## config.mk

```make
export PLATFORM = ihp-sg13g2
export DESIGN_NAME = pixel_contrast_pipe
export DESIGN_NICKNAME = d
export VERILOG_FILES = /design/src/rtl/pixel_filter_pkg.sv /design/src/rtl/pixel_channel_op.sv /design/src/rtl/pixel_contrast_pipe.sv
export SDC_FILE = /design/constraint.sdc
export NUM_CORES = 1
export LEC_CHECK = 0
export ABC_AREA = 1
export ABC_CLOCK_PERIOD_IN_PS = 1600
export BUFFER_PORTS_ARGS = -buffer_cell sg13g2_buf_2
export CORE_MARGIN = 22
export CORE_UTILIZATION = 50
export DETAILED_ROUTE_END_ITERATION = 12
export GPL_ROUTABILITY_DRIVEN = 0
export PLACE_DENSITY = 0.72
export SLEW_MARGIN = 25
export SYNTH_ARGS = -nofsm -noshare
export SYNTH_HDL_FRONTEND = slang
export SYNTH_SLANG_ARGS = --single-unit
```

## constraint.sdc

```tcl
create_clock -name clk -period 1.6 [get_ports clk]
set_input_delay 0.32 -clock clk [delete_from_list [all_inputs] [get_ports clk]]
set_output_delay 0.32 -clock clk [all_outputs]
set_load 0.005 [all_outputs]
```

## src/rtl/pixel_filter_pkg.sv

```systemverilog
// Shared mode encodings, channel-range helpers and clamp for the pixel filter.
package pixel_filter_pkg;

  typedef enum logic [1:0] {
    MODE_BYPASS   = 2'b00,
    MODE_INVERT   = 2'b01,
    MODE_CONTRAST = 2'b10,
    MODE_THRESH   = 2'b11
  } mode_e;

  function automatic int max_val(input int cw);
    return (1 << cw) - 1;
  endfunction

  function automatic int mid_val(input int cw);
    return 1 << (cw - 1);
  endfunction

  function automatic int sh_width(input int cw);
    return (cw > 1) ? $clog2(cw) : 1;
  endfunction

  function automatic int clamp(input int v, input int lo, input int hi);
    if (v < lo) return lo;
    if (v > hi) return hi;
    return v;
  endfunction

  // Largest s in 0..cw-1 that keeps span<<s inside the channel range.
  function automatic int stretch_shift(input int span, input int cw);
    int s_best = 0;
    for (int s = 0; s < cw; s++) begin
      if ((span << s) <= max_val(cw)) s_best = s;
    end
    return s_best;
  endfunction

endpackage

```

## src/rtl/pixel_channel_op.sv

```systemverilog
// One colour channel's arithmetic stage (S2) and clamp/mask output stage (S3).
// AUTO_STRETCH_EN selects the level-stretch contrast path instead of fixed gain.
module pixel_channel_op
  import pixel_filter_pkg::*;
#(
  parameter int unsigned CW         = 4,
  parameter int unsigned GAIN_NUM   = 3,
  parameter int unsigned GAIN_SHIFT = 1,
  parameter int unsigned THRESH     = 2 ** (CW - 1)
) (
  input  logic          clk,
  input  logic          rst_n,
  input  logic          adv,
  input  mode_e         mode,
  input  logic          en,
  input  logic [CW-1:0] x,
`ifdef AUTO_STRETCH_EN
  input  logic [CW-1:0] lvl_min,
  input  logic [sh_width(CW)-1:0] sh,
`endif
  output logic [CW-1:0] y
);

  localparam int unsigned AW = CW + 6;
  localparam logic signed [AW-1:0] MAX_S = AW'(max_val(CW));
  localparam logic [CW-1:0] THR = CW'(THRESH);
`ifndef AUTO_STRETCH_EN
  localparam logic signed [AW-1:0] MID_S  = AW'(mid_val(CW));
  localparam logic signed [AW-1:0] GAIN_S = AW'(GAIN_NUM);
`endif

  logic signed [AW-1:0] xs;
  logic signed [AW-1:0] arith;
  logic signed [AW-1:0] s2_val;
  logic                 s2_en;

  // Unclamped per-mode result, kept signed so contrast can go below zero.
  always_comb begin
    xs    = AW'(x);
    arith = xs;
    case (mode)
      MODE_BYPASS:   arith = xs;
      MODE_INVERT:   arith = MAX_S - xs;
`ifdef AUTO_STRETCH_EN
      MODE_CONTRAST: arith = (x < lvl_min) ? '0 : (AW'(x - lvl_min) << sh);
`else
      MODE_CONTRAST: arith = (((xs - MID_S) * GAIN_S) >>> GAIN_SHIFT) + MID_S;
`endif
      MODE_THRESH:   arith = (x >= THR) ? MAX_S : '0;
      default:       arith = xs;
    endcase
  end

  always_ff @(posedge clk or negedge rst_n) begin
    if (!rst_n) begin
      s2_val <= '0;
      s2_en  <= 1'b0;
      y      <= '0;
    end else if (adv) begin
      s2_val <= arith;
      s2_en  <= en;
      y      <= s2_en ? CW'(clamp(int'(s2_val), 0, max_val(CW))) : '0;
    end
  end

endmodule

```

## src/rtl/pixel_contrast_pipe.sv

```systemverilog
// Three-stage valid/ready per-pixel colour filter with frame-aligned config.
// Optional per-frame auto level stretch under `AUTO_STRETCH_EN.
module pixel_contrast_pipe
  import pixel_filter_pkg::*;
#(
  parameter int unsigned CW         = 4,
  parameter int unsigned GAIN_NUM   = 3,
  parameter int unsigned GAIN_SHIFT = 1,
  parameter int unsigned THRESH     = 2 ** (CW - 1)
) (
  input  logic          clk,
  input  logic          rst_n,
  input  logic [1:0]    mode_sel,
  input  logic [2:0]    ch_en,
  input  logic          in_valid,
  output logic          in_ready,
  input  logic          in_sof,
  input  logic [CW-1:0] in_r,
  input  logic [CW-1:0] in_g,
  input  logic [CW-1:0] in_b,
  output logic          out_valid,
  input  logic          out_ready,
  output logic          out_sof,
  output logic [CW-1:0] out_r,
  output logic [CW-1:0] out_g,
  output logic [CW-1:0] out_b
);

  logic          adv;
  logic          accept;
  logic          sof_acc;
  mode_e         cfg_mode;
  mode_e         eff_mode;
  mode_e         s1_mode;
  logic [2:0]    cfg_en;
  logic [2:0]    eff_en;
  logic [2:0]    s1_en;
  logic          s1_valid;
  logic          s1_sof;
  logic          s2_valid;
  logic          s2_sof;
  logic [CW-1:0] in_pix  [3];
  logic [CW-1:0] s1_pix  [3];
  logic [CW-1:0] out_pix [3];

  assign adv      = !out_valid || out_ready;
  assign in_ready = adv;
  assign accept   = in_valid && adv;
  assign sof_acc  = accept && in_sof;

  // A sof beat already uses the settings it carries.
  assign eff_mode = sof_acc ? mode_e'(mode_sel) : cfg_mode;
  assign eff_en   = sof_acc ? ch_en : cfg_en;

  assign in_pix[0] = in_r;
  assign in_pix[1] = in_g;
  assign in_pix[2] = in_b;
  assign out_r     = out_pix[0];
  assign out_g     = out_pix[1];
  assign out_b     = out_pix[2];

  always_ff @(posedge clk or negedge rst_n) begin
    if (!rst_n) begin
      cfg_mode <= MODE_BYPASS;
      cfg_en   <= 3'b111;
    end else if (sof_acc) begin
      cfg_mode <= mode_e'(mode_sel);
      cfg_en   <= ch_en;
    end
  end

  // Valid/sof pipeline and S1 capture; all stages move together on adv.
  always_ff @(posedge clk or negedge rst_n) begin
    if (!rst_n) begin
      s1_valid  <= 1'b0;
      s1_sof    <= 1'b0;
      s2_valid  <= 1'b0;
      s2_sof    <= 1'b0;
      out_valid <= 1'b0;
      out_sof   <= 1'b0;
      s1_mode   <= MODE_BYPASS;
      s1_en     <= 3'b111;
      for (int i = 0; i < 3; i++) s1_pix[i] <= '0;
    end else if (adv) begin
      s1_valid  <= accept;
      s1_sof    <= sof_acc;
      s2_valid  <= s1_valid;
      s2_sof    <= s1_sof;
      out_valid <= s2_valid;
      out_sof   <= s2_sof;
      if (accept) begin
        s1_mode <= eff_mode;
        s1_en   <= eff_en;
        for (int i = 0; i < 3; i++) s1_pix[i] <= in_pix[i];
      end
    end
  end

`ifdef AUTO_STRETCH_EN
  localparam int unsigned SW = sh_width(CW);

  logic [CW-1:0] trk_min [3];
  logic [CW-1:0] trk_max [3];
  logic [CW-1:0] lvl_min [3];
  logic [CW-1:0] new_lvl [3];
  logic [CW-1:0] s1_lvl  [3];
  logic [SW-1:0] lvl_sh  [3];
  logic [SW-1:0] new_sh  [3];
  logic [SW-1:0] s1_sh   [3];

  // Empty or flat frame falls back to identity.
  always_comb begin
    for (int i = 0; i < 3; i++) begin
      new_lvl[i] = '0;
      new_sh[i]  = '0;
      if (trk_max[i] > trk_min[i]) begin
        new_lvl[i] = trk_min[i];
        new_sh[i]  = SW'(stretch_shift(int'(trk_max[i] - trk_min[i]), CW));
      end
    end
  end

  always_ff @(posedge clk or negedge rst_n) begin
    if (!rst_n) begin
      for (int i = 0; i < 3; i++) begin
        trk_min[i] <= CW'(max_val(CW));
        trk_max[i] <= '0;
        lvl_min[i] <= '0;
        lvl_sh[i]  <= '0;
        s1_lvl[i]  <= '0;
        s1_sh[i]   <= '0;
      end
    end else begin
      for (int i = 0; i < 3; i++) begin
        if (sof_acc) begin
          lvl_min[i] <= new_lvl[i];
          lvl_sh[i]  <= new_sh[i];
          trk_min[i] <= in_pix[i];
          trk_max[i] <= in_pix[i];
        end else if (accept) begin
          if (in_pix[i] < trk_min[i]) trk_min[i] <= in_pix[i];
          if (in_pix[i] > trk_max[i]) trk_max[i] <= in_pix[i];
        end
        if (accept) begin
          s1_lvl[i] <= sof_acc ? new_lvl[i] : lvl_min[i];
          s1_sh[i]  <= sof_acc ? new_sh[i] : lvl_sh[i];
        end
      end
    end
  end
`endif

  for (genvar i = 0; i < 3; i++) begin : g_ch
    pixel_channel_op #(
      .CW         (CW),
      .GAIN_NUM   (GAIN_NUM),
      .GAIN_SHIFT (GAIN_SHIFT),
      .THRESH     (THRESH)
    ) u_op (
      .clk     (clk),
      .rst_n   (rst_n),
      .adv     (adv),
      .mode    (s1_mode),
      .en      (s1_en[2-i]),
      .x       (s1_pix[i]),
`ifdef AUTO_STRETCH_EN
      .lvl_min (s1_lvl[i]),
      .sh      (s1_sh[i]),
`endif
      .y       (out_pix[i])
    );
  end

endmodule
```

## Word level (Yosys, flattened, before mapping)

Index checks and enable logic that the tools add are counted.

| word-level totals | value |
|---|---|
| output and inout bits | 15 |
| logic and storage cells | 87 |
| register bits | 73 |
| input port bits | 22 |

| operators by class | value |
|---|---|
| add/subtract/negate cells | 9 |
| equal/unequal tests | 3 |
| reductions and logical operators | 6 |
| muxes and demuxes | 35 |
| order comparisons | 9 |
| multiply operators | 3 |

Operators by type and width:

| operator | count |
|---|---|
| $pmux 10 s4 | 3 |
| $mux 4 | 15 |
| $add 9x5->10 const B | 3 |
| $gt 10x5->1 const B | 3 |
| $lt 10x1->1 const B | 3 |
| $mul 5x3->8 const B | 3 |
| $mux 1 | 15 |
| $sub 4x4->5 const A | 3 |
| $sub 4x4->5 const B | 3 |
| $ge 4x4->1 const B | 3 |
| $eq 2x2->1 const B | 2 |
| $mux 3 | 1 |
| $eq 2x1->1 const B | 1 |
| $logic_and 1x1->1 | 2 |
| $logic_not 2->1 | 1 |
| $mux 2 | 1 |
| $reduce_and 2->1 | 1 |
| $logic_not 1->1 | 1 |
| $logic_or 1x1->1 | 1 |

## Logic depth before layout (Yosys ltp)

Gate-level depths: netlist (run 1).

| logic depth | value |
|---|---|
| depth in word-level cells | 8 |
| depth in mapped cells | 8 |

## By module

From an unflattened synthesis (run 1), not the netlist that was laid out.

| unflattened totals | value |
|---|---|
| cell total of the unflattened synthesis | 354 |
| area, all modules | 5658.8 µm² |

Modules (own cells, without submodules):

| module | area an instance (µm²) | times used | cells each |
|---|---|---|---|
| pixel_channel_op at g_ch[1].u_op ... | 1204.7 | 2 | 86 |
| pixel_contrast_pipe | 2073.9 | 1 | 96 |
| pixel_channel_op at g_ch[0].u_op | 1175.6 | 1 | 86 |

## Worst setup path after synthesis (run 1)

OpenSTA, ideal clock, no wires.

| path | value |
|---|---|
| kind | input to output |
| start | input port out_ready |
| end | output port in_ready |
| arrival | 663 ps |
| cell stages on the path | 3 |
| required time | 1280 ps |
| path buffers | 2 |
| slack | 617 ps |
| cell sequence | nand2b_2 buf_2 buf_2 |

| between the ends | value |
|---|---|
| cells in the longest elaborated chain, start to end | 1 |

RTL lines:

| element | RTL line | source |
|---|---|---|
| from (decl) | pixel_contrast_pipe.sv:22 | `input logic out_ready,` |
| $logic_or 1x1->1 | pixel_contrast_pipe.sv:46 | `assign adv = !out_valid \|\| out_ready;` |
| to (decl) | pixel_contrast_pipe.sv:16 | `output logic in_ready,` |

Every way passes these cells.

## Final worst setup path (run 1)

| path | value |
|---|---|
| start | register out_valid |
| end | output port in_ready |

| between the ends | value |
|---|---|
| cells in the longest elaborated chain, start to end | 2 |

RTL lines:

| element | RTL line | source |
|---|---|---|
| from (decl) | pixel_contrast_pipe.sv:21 | `output logic out_valid,` |
| from (signal assigned) | pixel_contrast_pipe.sv:89 | `out_valid <= s2_valid;` |
| $logic_not 1->1 | pixel_contrast_pipe.sv:46 |  |
| $logic_or 1x1->1 | pixel_contrast_pipe.sv:46 |  |

Every way passes these cells.

==> results of run 1 <==
[worst reg2reg max path: stages (launching register included)]
cell	delay, ns
dfrbpq_1	0.21
nor2b_1	0.18
buf_1	0.17
buf_1	0.16
buf_1	0.17
a21oi_1	0.07
a22oi_1	0.09
[cell families (layout without fill, tap and decap cells)]
group | Yosys count | count (layout) | synth area share [%]
AND/OR/NAND/NOR | 137 | 137 | 21.0
AO/OA/AOI/OAI | 88 | 88 | 15.3
flip-flops | 61 | 61 | 55.8
buffers and inverters | 56 | 129 | 6.87
multiplexers | 3 | 3 | 1.02
[cells in the mapped netlist]
cell,instances
nand3b_1,3
buf_2,9
nand2b_2,1
o21ai_1,50
inv_2,2
a21oi_1,27
nor2b_2,1
a22oi_1,9
buf_8,1
nand4_1,3
nor2b_1,5
nand3_1,14
dfrbpq_1,61
mux2_1,3
nand2_2,5
inv_1,43
nand2_1,67
nand2b_1,8
buf_4,1
a21o_1,2
and3_1,3
and2_1,5
nor2_1,22
[layout by cell type (no fill, tap or decap), drive strengths merged, types with 9 or more instances in the layout]
cell | netlist | layout
buf | 11 | 81
nand2 | 72 | 72
dfrbpq | 61 | 61
o21ai | 50 | 50
inv | 45 | 48
a21oi | 27 | 27
nor2 | 22 | 22
nand3 | 14 | 14
a22oi | 9 | 9
nand2b | 9 | 9
[layer usage]
layer | vias to the layer above | GRT usage [%] | part of all wire, %
Metal1 | 1325 | - | -
Metal4 | 0 | 0 | 2.0
Metal5 | - | 0 | 0
Metal2 | 1045 | 13.7 | 50
Metal3 | 41 | 10.1 | 48
[metrics by stage]
stage          hold slack, ns  util, %  power, mW  cells  instance area [sq um]
2_1_floorplan           0.258        -       3.76    345                   5360
3_3_place_gp            0.280     54.8       4.12    398                   5780
3_5_place_dp            0.283     54.8       4.14    398                   5780
4_1_cts                 0.145     58.7       5.33    418                   6180
5_1_grt                 0.128     58.7       5.58    418                   6180
6_report                0.160     58.7       5.28    418                   6180
[power groups by stage]
| stage | Combinational (mW) | Clock, mW | Sequential [mW] |
|---|---|---|---|
| final | 1.07 | 1.17 | 3.04 |
| after global routing | 1.22 | 1.26 | 3.09 |
| after CTS | 1.08 | 1.20 | 3.05 |
| after detailed placement | 1.07 | 0 | 3.07 |
| after global placement | 1.06 | 0 | 3.06 |
| after floorplan | 0.766 | 0 | 3.00 |
[worst paths after layout]
check,start,end,cells past startpoint
worst max-delay path,out_valid,in_ready,3
min in group asynchronous,rst_n,s1_en[2],1
max in group asynchronous,rst_n,g_ch[1].u_op.s2_val[3],3
worst min register to register,g_ch[0].u_op.s2_val[9],g_ch[0].u_op.s2_val[9],2
worst min-delay path,in_g[2],s1_pix[6],3
worst max register to register,out_valid,g_ch[1].u_op.s2_val[4],6
[layout make-up]
class | count | area share [%]
Clock inverter | 3 | 0.264
Clock buffer | 17 | 6.34
Inverter | 45 | 4.02
Sequential cell | 61 | 48.3
Multi-Input combinational cell | 228 | 32.4
Timing Repair Buffer | 64 | 8.66
[sequential cells by signal (all words and copies together), names as in the netlist]
register	flops
g_ch.u_op.s2_en	3
s2_valid	1
s1_sof	1
out_valid	1
s1_mode	2
g_ch.u_op.y	12
cfg_mode	2
s1_en	3
out_sof	1
cfg_en	3
s2_sof	1
s1_valid	1
g_ch.u_op.s2_val	18
s1_pix	12
==> metrics, run 1 <==
DRC 0; Tcrit/Tclk final 77.2%; Final WS setup 0.365 ns; critical path class register to primary output; vias in the first global route 2492; Core ar. 10500 sq um; fin crit period 1.24 ns; H-tree levels 4; unrepaired setup endpoints after global routing no; TritonRoute pass-1 iters 4; root buffer cell buf_4; vias per cell 5.77; Hold Path Class input pin to register; first-pass GRT wire length 14200 microns; via count roughly 2400; share of the yosys chip area belonging to registers 55.8%; Metal3 WL post-DR 4190 microns; critical path fanouts, max 7; Seq cells post-synth 61; layout cell share with drive strength beyond 1 15.6%; Worst-path clk slew about 0.030 ns; Layout area overhead 15.4%; TritonCTS Buffers 17; gr usage total 5.85%; CP peak stage delay 0.21 ns; Total Die Area 21800 sq um; # rows 27; maximum clock frequency 810 MHz; # fillers between 500 and 600; Reg power frac 57.6%; IO Pins 37; relative max-transition margin 90.2%; pins over their fanout limit 1; post-synth cell types 23; largest net degree at the start of global routing 17; Register Area 2990 sq um; Yosys warning count 1; clock share of power 22.2%; initial antenna violation count 0; Final setup viols 0; total gr overflow 0; leak pwr 306 nW; dominant cells by area after synthesis dfrbpq_1, nand2_1, o21ai_1; CP delay by family, top buffers and inverters; required time of the critical path roughly 1.3 ns; setup TNS 0 ns; clock skew 0.00448 ns; CP Capture Type primary output; Wirelength per Cell 20.8 microns; Final ANT Viol Nets 0; # resized after CTS 0; maximum vdd ir drop about 9.7 mV; Pint 4.01 mW; Mapped Area approximately 5400 sq um; antenna fix cells 0; max-slew violation count 0; pwr dens 854 nW/um^2; Comb pwr share 20.2%; CTS tree built; CP max stage cell dfrbpq_1; Max Root-Sink Buffers 2; Hold Fails Final Rpt 0; NetSw 1.27 mW; Metal2 WL 4350 microns; startpoint types register; area leader, netlist dfrbpq_1; multi-input gate area in the final layout 2000 sq um; Syn Area/Cell 15.5 sq um; total routed wirelength around 8700 microns; Die Width 148 microns; Hold Buf Count CTS 0; Starting DRT DRC Count ~100; outcome finished, violations left; WP buf/inv 2; TAP cells 0; Post-CTS Setup Bufs 0; FF-to-FF setup slack 0.41 ns; Metal4 WL 173 microns; Clock Latency Late Sink 0.33 ns; hpwl dp roughly 6800 microns; IO buf count 36; Least-Margin Pin Slew ~0.25 ns; post-place setup slack 0.307 ns; worst path cell trace nand2b_2, buf_1, buf_2; Cells after Synth between 300 and 400; Initial Utilization 50.9%; die height 148 microns; Mapped Nets 367; final net count between 400 and 500; Critical Path AT 0.92 ns; area fraction of the dominant cell type after synthesis between 50 and 60%; failing checks max-fanout violations; Num Clock Sinks 61; switching share of power 24.1%; Max-cap violations 0
(Power assumes the default switching activity.)
==> run 2, diff against run 1 <==
ABC_CLOCK_PERIOD_IN_PS = 1200   (was 1600)
clock period = 1.2 ns   (was 1.6 ns; I/O delays follow)
==> metrics, run 2 (synthesis gave the netlist of run 1 again) <==
Max-cap violations 0; Starting DRT DRC Count 112; die height 148 microns; maximum vdd ir drop roughly 11 mV; Final ANT Viol Nets 0; relative max-transition margin 91.9%; Max Root-Sink Buffers 2; most common cell after layout, fill and taps aside nand2_1; Tcrit/Tclk final 87.9%; GRT Max-Usage Layer Metal2; H-tree levels 4; # rows 27; total routed wirelength 9130 microns; biggest regs g_ch.u_op.s2_val (18), g_ch.u_op.y (12), s1_pix (12); IO buf count 36; total gr overflow 0; Metal4 Usage GRT less than 1%; Final setup viols 0; vias in the first global route ~2500; routing usage on Metal2 14.6%; cell area after layout 6280 sq um; r2r startpoint out_valid; CTS tree built; Num Clock Sinks 61; Hold Fails Final Rpt 0; TritonRoute pass-1 iters 4; worst path cell trace nor2b_1, buf_1, buf_1, a21o_1; root buffer cell buf_4; Hold Buf Count CTS 0; pwr dens 1130 nW/um^2; maximum clock frequency between 900 and 1000 MHz; Total Die Area ~22000 sq um; CP peak stage delay 0.21 ns; Die Width around 150 microns; Core ar. 10500 sq um; final net count around 440; largest net degree at the start of global routing 17; vias per cell 5.69; Hold Path Class input pin to register; startpoint types register; outcome finished, violations left; Layout area overhead 17.2%; hold_sp in_r[3]; critical path class register to register; # fillers 592; clock skew 0.00362 ns; via count 2407; max reg flops 18; critical path fanouts, max 8; Biggest register g_ch.u_op.s2_val; CP Capture Type register; antenna fix cells 0; Wirelength per Cell about 22 microns; CP delay by family, top buffers and inverters; Worst-path clk slew 0.03 ns; unrepaired setup endpoints after global routing no; pins over their fanout limit 1; Least-Margin Pin Slew 0.203 ns; grt Metal3 use slightly above 10%; CP max stage cell dfrbpq_1; required time of the critical path 1.41 ns; TritonCTS Buffers 17; TAP cells 0; leak pwr 297 nW; setup TNS 0 ns; Initial Utilization roughly 51%; gr usage total 6.09%; initial antenna violation count 0; commonest cells after routing, fill and taps aside nand2_1, dfrbpq_1, o21ai_1, inv_1, buf_2; most frequent CP cell buf_1; IO Pins 37; Setup crit start out_valid; max-slew violation count 0; failing checks max-fanout violations; first-pass GRT wire length 14700 microns; Clock Latency Late Sink 0.33 ns; layout cell share with drive strength beyond 1 17.7%; fin crit period 1.05 ns; WP buf/inv 2; Critical Path AT between 1 and 1.5 ns; dpl cell area 5870 sq um; hpwl dp 7040 microns; DRC 0
==> run 2: changes by cell type in the layout (fill, tap and decap cells not counted), sizes merged <==
cell,before,now
buf,81,86
==> run 2: metal layers <==
layer   wire [microns]  vias to the layer above
Metal2            4580                     1032
Metal4             236                        0
Metal3            4310                       44
Metal1               -                     1331
Metal5               0                        -
==> run 2: layout make-up <==
| class | instances | area (sq um) | area share (%) |
|---|---|---|---|
| Clock buffer | 17 | 392 | 6.24 |
| Clock inverter | 3 | 16.3 | 0.260 |
| Timing Repair Buffer | 69 | 635 | 10.1 |
| Multi-Input combinational cell | 228 | 2000 | 31.9 |
| Sequential cell | 61 | 2990 | 47.6 |
| Inverter | 45 | 249 | 3.96 |
==> run 2: final timing paths <==
| check | to | slack (ns) | depth (start not counted) |
|---|---|---|---|
| max | s1_valid | 0.15 | 4 |
| min in group asynchronous | s1_pix[10] | 0.15 | 1 |
| min reg2reg | g_ch[0].u_op.s2_en | 0.29 | 1 |
| min | s1_pix[11] | 0.08 | 3 |
| max reg2reg | s1_valid | 0.15 | 4 |
| max in group asynchronous | s1_pix[1] | 0.72 | 3 |
==> run 2: timing repair <==
action,in CTS,in global routing
resized for setup,0,0
endpoints found under the setup margin,0,1
setup buffers,0,1
==> run 2: worst register-to-register path: stages, from the launching register on <==
cell and delay (ns):
dfrbpq_1 0.21, nor2b_1 0.17, buf_1 0.21, buf_1 0.21, a21o_1 0.14
==> run 2: power breakdown <==
part           internal (mW)  switching [mW]  total, mW
clock network           1.01           0.549       1.56
logic                  0.634           0.846       1.48
registers               3.74           0.327       4.06
total                   5.38            1.72       7.10
==> run 2: stage by stage <==
stage	hold slack (ns)	setup slack, ns	total power, mW	cells	utilization (%)
2_1_floorplan	0.258	0.368	5.02	345	-
3_3_place_gp	0.280	0.0918	5.54	402	55.7
3_5_place_dp	0.285	0.102	5.57	402	55.7
4_1_cts	0.0641	0.0280	7.15	422	59.6
5_1_grt	0.0542	0.0177	7.50	423	59.7
6_report	0.0767	0.146	7.10	423	59.7
==> run 3, diff against run 2 <==
ABC_CLOCK_PERIOD_IN_PS = 1250   (was 1200)
CAP_MARGIN = 15   (was unset)
CORE_ASPECT_RATIO = 0.5   (was unset)
clock period = 1.25 ns   (was 1.2 ns; I/O delays follow)
==> metrics, run 3 (synthesis gave the netlist of run 1 again) <==
outcome finished, violations left; failing checks max-fanout violations; critical path fanouts, max 8; Reg power frac about half; layout cell share with drive strength beyond 1 16.2%; unrepaired setup endpoints after global routing no; Hold Path Class input pin to register; Num Clock Sinks 61; via count 2436; DRC 0; Wirelength per Cell 23.9 microns; CP max stage cell dfrbpq_1; routing usage on Metal2 about 14%; WP buf/inv 3; critical path class register to primary output; Hold Buf Count CTS 0; hold_sp in_g[2]; H-tree levels 4; pwr dens 1210 nW/um^2; max-slew violation count 0; Max Root-Sink Buffers 2; NetSw roughly 1.9 mW; total routed wirelength 10100 microns; fin crit period 1.15 ns; worst path cell trace nand2b_2, buf_8, buf_1, buf_2; CP peak stage delay 0.23 ns; Hold Fails Final Rpt 0; Metal4 WL 146 microns; clock skew 0.00559 ns; first-pass GRT wire length 16000 microns; root buffer cell buf_8; dpl cell area between 5000 and 6000 sq um; initial antenna violation count 0; clock share of power between 30% and 40%; Layout area overhead 22.8%; gr usage total 6.38%; required time of the critical path 1.00 ns; pins over their fanout limit 1; IO buf count 36; hpwl dp 7780 microns; TritonCTS Buffers 17; Pint 6.10 mW; multi-input gate area in the final layout 2000 sq um; Biggest register g_ch.u_op.s2_val; most common cell after layout, fill and taps aside nand2_1; GRT Max-Usage Layer Metal2; commonest cells after routing, fill and taps aside nand2_1, dfrbpq_1, o21ai_1, inv_1, buf_2; grt Metal3 use 11.9%; vias in the first global route 2633; Critical Path AT 0.90 ns; Metal2 WL between 4000 and 5000 microns; Clock Latency Late Sink 0.29 ns; startpoint types register; relative max-transition margin roughly nine tenths; # fillers 536; setup TNS 0 ns; largest net degree at the start of global routing 17; max reg flops 18; Setup crit start out_valid; # rows 19; r2r startpoint out_valid; Final ANT Viol Nets 0; Final setup viols 0; Metal3 WL post-DR 5250 microns; Starting DRT DRC Count 176; CP Capture Type primary output; Comb pwr share 18.1%; vias per cell 5.79; cell area after layout 6580 sq um; switching share of power 23.7%; Total Die Area 22300 sq um; CP delay by family, top buffers and inverters; Metal4 Usage GRT 0%; Worst-path clk slew roughly 0.03 ns; Initial Utilization approximately 50%; # resized after CTS 0; Core ar. 10500 sq um; die height between 100 and 150 microns; CTS tree built; biggest regs g_ch.u_op.s2_val (18), g_ch.u_op.y (12), s1_pix (12); TAP cells 0; Max-cap violations 0; maximum clock frequency 868 MHz; maximum vdd ir drop 17.4 mV; Least-Margin Pin Slew between 0.2 and 0.3 ns; Die Width 190 microns; antenna fix cells 0; Register Area 2990 sq um; final net count 442; TritonRoute pass-1 iters 4; IO Pins 37; leak pwr 291 nW; Tcrit/Tclk final between 90% and 100%; total gr overflow 0
-- run 3: changes by cell type in the layout (fill, tap and decap cells not counted) --
cell,change
buf_16,+16
buf_1,+5
buf_2,-3
buf_4,-4
buf_8,-16
-- run 3: layer usage --
| layer | part of all wire (%) | up-vias |
|---|---|---|
| Metal1 | - | 1328 |
| Metal2 | 46 | 1074 |
| Metal3 | 52 | 34 |
| Metal4 | 1.5 | 0 |
| Metal5 | 0 | - |
-- run 3: path summary, 6_finish.rpt --
check,to,slack (ns),cells after the start
worst max-delay path,in_ready,0.1,4
worst min-delay path,s1_pix[6],0.13,3
worst max register to register,s1_en[1],0.13,7
worst min register to register,g_ch[1].u_op.s2_en,0.29,2
max in group asynchronous,g_ch[2].u_op.y[1],0.66,3
min in group asynchronous,s1_mode[1],0.20,1
-- run 3: cell type report --
class                   count  area share [%]
flip-flops and latches     61            45.4
multi-input cells         228            30.4
clock buffers              17            11.4
repair buffers             67            8.77
inverters                  45            3.78
clock inverters             3           0.248
-- run 3: repair_timing --
item	CTS	global route
setup endpoints to repair	1	0
setup buffers	1	0
hold endpoints to repair	0	0
-- run 3: through the flow --
stage	hold WS (ns)	power, mW	worst slack (ns)	cells	util, %
2_1_floorplan	0.258	4.82	0.407	345	-
3_3_place_gp	0.276	5.30	0.100	400	55.4
3_5_place_dp	0.281	5.37	0.131	400	55.4
4_1_cts	0.122	8.02	0.0743	421	62.8
5_1_grt	0.131	8.35	0.0133	421	62.8
6_report	0.128	7.99	0.0980	421	62.8
-- run 3: worst reg2reg max path, stage delays in order, from the launching register on --
cell and delay (ns):
dfrbpq_1 0.22, nand2b_2 0.07, buf_1 0.17, nand2_2 0.14, nor2b_2 0.16, nand2_1 0.11
nand3_1 0.07, nand2_1 0.06
-- run 3: power by group through the flow --
stage,Combinational [mW],Clock [mW],Sequential [mW]
floorplan,0.980,0,3.84
global placement,1.38,0,3.92
detailed placement,1.43,0,3.94
CTS,1.45,2.64,3.93
global route,1.64,2.72,3.98
finish,1.45,2.61,3.93
